<file path="src/rtl/mem_dp.sv">
// Dual-port word memory: port A read/write, port B read-only, both with 1-cycle registered reads.
// A sweep writes CLEAR_VALUE to every word after reset or on clear_req; accesses are dropped while busy.
module mem_dp #(
    parameter int unsigned      WIDTH       = 8,
    parameter int unsigned      ADDR_BITS   = 8,
    parameter logic [WIDTH-1:0] CLEAR_VALUE = '0
) (
    input  logic                 clock,
    input  logic                 reset_n,
    input  logic                 a_enable,
    input  logic                 a_write,
    input  logic [ADDR_BITS-1:0] a_address,
    input  logic [WIDTH-1:0]     a_in_bus,
    output logic [WIDTH-1:0]     a_out_bus,
    output logic                 a_valid,
    input  logic                 b_enable,
    input  logic [ADDR_BITS-1:0] b_address,
    output logic [WIDTH-1:0]     b_out_bus,
    output logic                 b_valid,
    input  logic                 clear_req,
    output logic                 busy
);

    localparam int unsigned DEPTH = 2 ** ADDR_BITS;

    typedef enum logic {
        ST_CLEAR = 1'b0,
        ST_READY = 1'b1
    } state_e;

    state_e                 state_q, state_d;
    logic [ADDR_BITS-1:0]   cnt_q, cnt_d;
    logic [WIDTH-1:0]       mem_q [DEPTH];

    logic                   a_acc, b_acc, a_wr, fwd_ab;
    logic                   mem_we;
    logic [ADDR_BITS-1:0]   mem_waddr;
    logic [WIDTH-1:0]       mem_wdata;

    logic [WIDTH-1:0]       a_out_q, a_out_d, b_out_q, b_out_d;
    logic                   a_valid_q, a_valid_d, b_valid_q, b_valid_d;

    assign busy      = (state_q == ST_CLEAR);
    assign a_acc     = a_enable && !busy;
    assign b_acc     = b_enable && !busy;
    assign a_wr      = a_acc && a_write;
    assign fwd_ab    = a_wr && (a_address == b_address);

    assign a_out_bus = a_out_q;
    assign b_out_bus = b_out_q;
    assign a_valid   = a_valid_q;
    assign b_valid   = b_valid_q;

    // Sweep sequencing and selection of the single memory write port.
    always_comb begin
        state_d   = state_q;
        cnt_d     = cnt_q;
        mem_we    = 1'b0;
        mem_waddr = a_address;
        mem_wdata = a_in_bus;
        case (state_q)
            ST_CLEAR: begin
                mem_we    = 1'b1;
                mem_waddr = cnt_q;
                mem_wdata = CLEAR_VALUE;
                if (cnt_q == ADDR_BITS'(DEPTH - 1)) begin
                    state_d = ST_READY;
                end else begin
                    cnt_d = cnt_q + ADDR_BITS'(1);
                end
            end
            ST_READY: begin
                mem_we = a_wr;
                if (clear_req) begin
                    state_d = ST_CLEAR;
                    cnt_d   = '0;
                end
            end
            default: begin
                state_d = ST_CLEAR;
                cnt_d   = '0;
            end
        endcase
    end

    // Read data: write-first on A, and B forwards A's same-address write.
    always_comb begin
        a_valid_d = a_acc;
        b_valid_d = b_acc;
        a_out_d   = a_out_q;
        b_out_d   = b_out_q;
        if (a_acc) begin
            a_out_d = a_write ? a_in_bus : mem_q[a_address];
        end
        if (b_acc) begin
            b_out_d = fwd_ab ? a_in_bus : mem_q[b_address];
        end
    end

    always_ff @(posedge clock or negedge reset_n) begin
        if (!reset_n) begin
            state_q   <= ST_CLEAR;
            cnt_q     <= '0;
            a_out_q   <= '0;
            b_out_q   <= '0;
            a_valid_q <= 1'b0;
            b_valid_q <= 1'b0;
        end else begin
            state_q   <= state_d;
            cnt_q     <= cnt_d;
            a_out_q   <= a_out_d;
            b_out_q   <= b_out_d;
            a_valid_q <= a_valid_d;
            b_valid_q <= b_valid_d;
        end
    end

    // Storage is never reset; only the sweep defines its contents.
    always_ff @(posedge clock) begin
        if (mem_we) begin
            mem_q[mem_waddr] <= mem_wdata;
        end
    end

endmodule

</file>
<file path="config.mk">
export PLATFORM = asap7
export DESIGN_NAME = mem_dp
export DESIGN_NICKNAME = d
export VERILOG_FILES = /design/src/rtl/mem_dp.sv
export SDC_FILE = /design/constraint.sdc
export NUM_CORES = 2
export LEC_CHECK = 0
export ABC_CLOCK_PERIOD_IN_PS = 255
export BUFFER_PORTS_ARGS = -buffer_cell BUFx2_ASAP7_75t_R
export CAP_MARGIN = 20
export CELL_PAD_IN_SITES_DETAIL_PLACEMENT = 0
export CELL_PAD_IN_SITES_GLOBAL_PLACEMENT = 1
export CORE_AREA = 3 3 86.1 53.1
export CORNER = BC
export DETAILED_ROUTE_END_ITERATION = 6
export DIE_AREA = 0 0 89.1 56.1
export PLACE_DENSITY_LB_ADDON = 0.1
export SYNTH_ARGS = -nofsm -noshare
export SYNTH_HDL_FRONTEND = slang
export SYNTH_SLANG_ARGS = --single-unit
</file>
<file path="constraint.sdc">
# times in ps, capacitances in fF
create_clock -name clock -period 255 [get_ports clock]
set_input_delay 25.5 -clock clock [delete_from_list [all_inputs] [get_ports clock]]
set_output_delay 25.5 -clock clock [all_outputs]
set_load 5 [all_outputs]
</file>
==> flow_results.xml <==
<?xml version="1.0" encoding="UTF-8"?>
<metrics>
  <group name="global_route">
    <metric name="grt_pass1_vias" unit="">119630</metric>
    <metric name="maximum_number_of_pins_on_one_net_before_global_route_repair" unit="">52</metric>
    <metric name="global_route.overflow_total" unit="">0</metric>
    <metric name="first_pass_grt_wire_length" unit="µm">90790</metric>
    <metric name="groute.usage.overall" unit="">0.1556</metric>
  </group>
  <group name="synth">
    <metric name="syn_inst_count" unit="">14444</metric>
    <metric name="synth_largest_area_cell" unit="">DFFHQNx1</metric>
    <metric name="yosys_register_bits" unit="">2075</metric>
    <metric name="synth-seq-area-share" unit="">0.3507</metric>
    <metric name="yosys_most_used_dff" unit="">DFFHQNx1</metric>
    <metric name="post_synth_instance_area" unit="µm²">1732</metric>
    <metric name="yosys_warnings" unit="">1</metric>
    <metric name="yosys.cell_types.count" unit="">47</metric>
    <metric name="synthArstFlopShare" unit="">0.01301</metric>
    <metric name="synthesis.area_per_instance" unit="µm²">0.1199</metric>
    <metric name="synth.top_cell.area_share" unit="">0.3448</metric>
    <metric name="ys_top_cells_by_area" unit="">DFFHQNx1 34%, AO21x1 13%, NOR2x1 11%, OA211x2 11%, NAND2x1 9.1%</metric>
  </group>
  <group name="final_layout">
    <metric name="layout.cells.non_filler" unit="">16112</metric>
    <metric name="num_antenna_cells" unit="">0</metric>
    <metric name="postLayoutCoreUtil" unit="">0.4791</metric>
    <metric name="drive_gt1_frac" unit="">0.3523</metric>
    <metric name="finish.net_count" unit="">15409</metric>
    <metric name="synthToLayoutAreaGrowth" unit="%">14.12</metric>
  </group>
  <group name="routing">
    <metric name="routed_wirelength" unit="µm">69330</metric>
    <metric name="dr_total_vias" unit="">151085</metric>
    <metric name="drt_iter0_drc" unit="">4405</metric>
    <metric name="avgViaCountPerCell" unit="">9.377</metric>
    <metric name="drt-pass1-iter-count" unit="">5</metric>
    <metric name="drtAntennaViolNets" unit="">0</metric>
    <metric name="drc" unit="">0</metric>
    <metric name="wl_per_cell" unit="µm">4.303</metric>
  </group>
  <group name="placed_design">
    <metric name="hpwlAfterDp" unit="µm">50860</metric>
    <metric name="io_buf_count" unit="">48</metric>
    <metric name="gpl.final_weighted_congestion" unit="">0.6649</metric>
    <metric name="placed_cells" unit="">15670</metric>
  </group>
  <group name="floorplan">
    <metric name="num_io_pins" unit="">49</metric>
    <metric name="die-height" unit="µm">56.10</metric>
    <metric name="placementRows" unit="">184</metric>
    <metric name="initial_utilization" unit="">0.4198</metric>
    <metric name="core-area" unit="µm²">4126</metric>
    <metric name="die_area" unit="µm²">4999</metric>
    <metric name="dieWidth" unit="µm">89.10</metric>
  </group>
  <group name="run">
    <metric name="cap_viol_max_count" unit="">0</metric>
  </group>
  <group name="worst_setup_path">
    <metric name="timing.critical_path.slowest_stage_cell" unit="">DFFASRHQNx1</metric>
    <metric name="regToRegStartpoint" unit="">state_q</metric>
    <metric name="critPathArrivalTime" unit="ps">391</metric>
    <metric name="critical_path.max_stage_delay" unit="ps">51</metric>
    <metric name="kind_of_end_point_of_the_critical_path" unit="">flip-flop</metric>
    <metric name="cell_mode_on_critical_path" unit="">BUFx6f</metric>
    <metric name="critical_path_required" unit="ps">354</metric>
    <metric name="cells_traversed_along_the_worst_timing_path" unit="">INVx3 -&gt; BUFx3 -&gt; OR2x6 -&gt; NAND2x2 -&gt; AND3x1 -&gt; BUFx6f -&gt; BUFx6f -&gt; NAND2x2 -&gt; BUFx12f -&gt; BUFx6f -&gt; NOR2x2 -&gt; BUFx6f -&gt; NOR2x1 -&gt; AO21x1</metric>
    <metric name="worstSetupStartpoint" unit="">state_q</metric>
    <metric name="worst_setup_path_start_kind" unit="">flip-flop</metric>
    <metric name="critPathKind" unit="">flip-flop to flip-flop</metric>
    <metric name="worst-path-max-fanout" unit="">8</metric>
  </group>
  <group name="power_and_ir_drop">
    <metric name="pwr-share-clk" unit="">0.424</metric>
    <metric name="total_leakage_power" unit="nW">1434</metric>
    <metric name="internal_power" unit="W">0.02036</metric>
    <metric name="sequential_power_share" unit="">0.449</metric>
    <metric name="power_density" unit="nW/µm²">13680</metric>
    <metric name="max-vdd-ir-drop" unit="mV">10.10</metric>
    <metric name="total_power" unit="W">0.02705</metric>
    <metric name="gate_power_share" unit="">0.127</metric>
    <metric name="power.switching" unit="W">0.006688</metric>
    <metric name="switching_share" unit="">0.2473</metric>
  </group>
  <group name="hold_path">
    <metric name="min-delay-start" unit="">a_in_bus[6]</metric>
    <metric name="hold_class" unit="">input pin to flip-flop</metric>
  </group>
  <group name="clock_tree">
    <metric name="cts_clock_pin_slew_for_the_worst_setup_and_hold_paths" unit="ps">14</metric>
    <metric name="worst_skew_pair.late_latency" unit="ps">112</metric>
    <metric name="tritoncts_num_sinks" unit="">2075</metric>
    <metric name="cts-root-to-sink-buffers" unit="">3</metric>
    <metric name="cts_max_level" unit="">3</metric>
    <metric name="cts-buffers-inserted" unit="">104</metric>
    <metric name="ctsRootBufferMaster" unit="">BUFx16f</metric>
    <metric name="tritoncts" unit="">built</metric>
  </group>
  <group name="timing">
    <metric name="fin_ws" unit="ps">-36.90</metric>
    <metric name="max_freq" unit="MHz">3426</metric>
    <metric name="final_period_minus_worst_setup_slack" unit="ps">291.9</metric>
    <metric name="worst-slew-pin-transition" unit="ps">149.1</metric>
    <metric name="finalSetupViolCount" unit="">2050</metric>
    <metric name="clock_skew" unit="ps">19.29</metric>
    <metric name="period_share" unit="">1.145</metric>
    <metric name="timing.slew.headroom" unit="">0.5342</metric>
    <metric name="rsz_0062_raised_after_global_routing" unit="">true</metric>
    <metric name="drv_slew" unit="">0</metric>
    <metric name="final.setup.tns" unit="ps">-34489</metric>
    <metric name="hold_violations" unit="">0</metric>
  </group>
  <group name="status">
    <metric name="status" unit="">complete, but fails checks</metric>
    <metric name="violated_checks" unit="">setup timing</metric>
  </group>
</metrics>
-- stage by stage --
step	worst slack, ps	hold WS, ps	instance area [µm²]
after floorplan	-32.47	8.597	1748
after global placement	-93.03	47.13	1866
after detailed placement	-83.95	47.11	1866
after CTS	-22.80	0.5082	1953
after global routing	-38.01	17.08	1977
final	-36.90	25.28	1977
-- sequential cells by signal, indices dropped and copies added (netlist names) --
name	flops
mem_q	2048
a_out_bus	8
b_out_bus	8
cnt_q	8
a_valid	1
b_valid	1
state_q	1
-- cell usage in the layout (no fill, tap or decap), types with 23 or more instances in the layout --
master	n
AND2x2	266
AND2x4	63
AND2x6	37
AND3x1	39
AND4x1	29
AO21x1	2495
AO221x1	47
AO32x1	74
AO33x2	44
AOI211x1	112
AOI21x1	24
BUFx12f	29
BUFx2	166
BUFx24	116
BUFx3	1036
BUFx4f	23
BUFx6f	888
DFFASRHQNx1	27
DFFHQNx1	2048
INVx1	918
NAND2x1	1803
NAND2x2	25
NOR2x1	1932
NOR2x2	364
OA211x2	1617
OA21x2	356
OA33x2	111
OAI21x1	61
OR2x2	173
OR3x1	60
OR4x1	281
TIEHIx1	27
-- what timing repair did --
item | CTS | global route
setup buffers | 46 | 48
cloned | 32 | 28
setup endpoints to repair | 1925 | 2061
hold endpoints to repair | 941 | 0
gates resized for setup | 278 | 316
hold buffers | 100 | 0
pin swaps | 43 | 35
-- layout make-up --
| type | count | area [µm²] |
|---|---|---|
| well taps | 647 | 18.87 |
| multi-input cells | 10120 | 1006 |
| repair buffers | 2123 | 241.7 |
| clock buffers | 156 | 55.91 |
| clock inverters | 36 | 4.257 |
| tie cells | 27 | 1.181 |
| inverters | 928 | 40.98 |
| flip-flops and latches | 2075 | 607.4 |
| fillers | 20557 | 2149 |
-- routing by layer --
layer,track usage,vias up,routed length (µm)
M7,0.0003187,-,4
M6,0.005926,4,310
M5,0.02269,87,1617
M4,0.09426,1108,12820
M3,0.2655,14058,28050
M2,0.3805,84513,26520
M1,-,51315,-
-- logic make-up (layout without fill, tap and decap cells) --
kind of cell,Yosys count,in the layout,share of synthesized area
AND/OR/NAND/NOR,5088,5104,0.2638
XOR/XNOR,5,5,0.0004630
buffers and inverters,2264,3243,0.08309
flip-flops,2075,2075,0.3507
AO/OA/AOI/OAI,5011,5011,0.3019
other,1,27,0.00002525
-- cell usage after synthesis, types with 5 or more instances --
library cell     n
AND5x1           5
BUFx6f          23
OR4x1          281
AO21x1        2498
OR2x2          182
OR5x1            6
AOI22x1          8
BUFx2         1067
OAI21x1         61
DFFASRHQNx1     27
OA221x2         17
AOI21x1         24
AO221x1         47
AOI211x1       112
INVx1          923
AO32x1          74
OAI22x1         10
OA211x2       1617
NAND2x1       1810
OA22x2          17
AND4x1          29
BUFx4f          13
OA21x2         356
OA222x2          5
OR3x1           62
AND3x1          42
NOR2x1        2210
NAND2x2         18
OA33x2         111
AO33x2          44
NOR2x2          86
BUFx3          232
AND2x2         344
AND2x4           6
DFFHQNx1      2048
-- path summary, 6_finish.rpt --
check | slack (ps) | cells past startpoint | to
setup / recovery | -37 | 14 | mem_q[234][4]
hold / removal | 25 | 7 | a_out_bus[6]
setup reg to reg | -37 | 14 | mem_q[234][4]
hold reg to reg | 48 | 2 | mem_q[193][5]
max in group asynchronous | 187 | 8 | b_out_bus[6]
min in group asynchronous | 34 | 8 | cnt_q[4]
-- critical path, delay by kind of cell (launching register included) --
| family | cells | cell delay (ps) |
|---|---|---|
| flip-flops | 1 | 51 |
| AO/OA/AOI/OAI | 1 | 17 |
| AND/OR/NAND/NOR | 6 | 79 |
| buffers and inverters | 7 | 114 |
-- power by group through the flow --
stage	logic (W)	registers (W)	clock network, W
after floorplan	0.00221	0.0126	0
after global placement	0.00331	0.0126	0
after detailed placement	0.00331	0.0126	0
after CTS	0.00336	0.0122	0.0115
after global routing	0.00347	0.0121	0.0118
final	0.00344	0.0121	0.0115
Power figures use the tool's default switching activity.
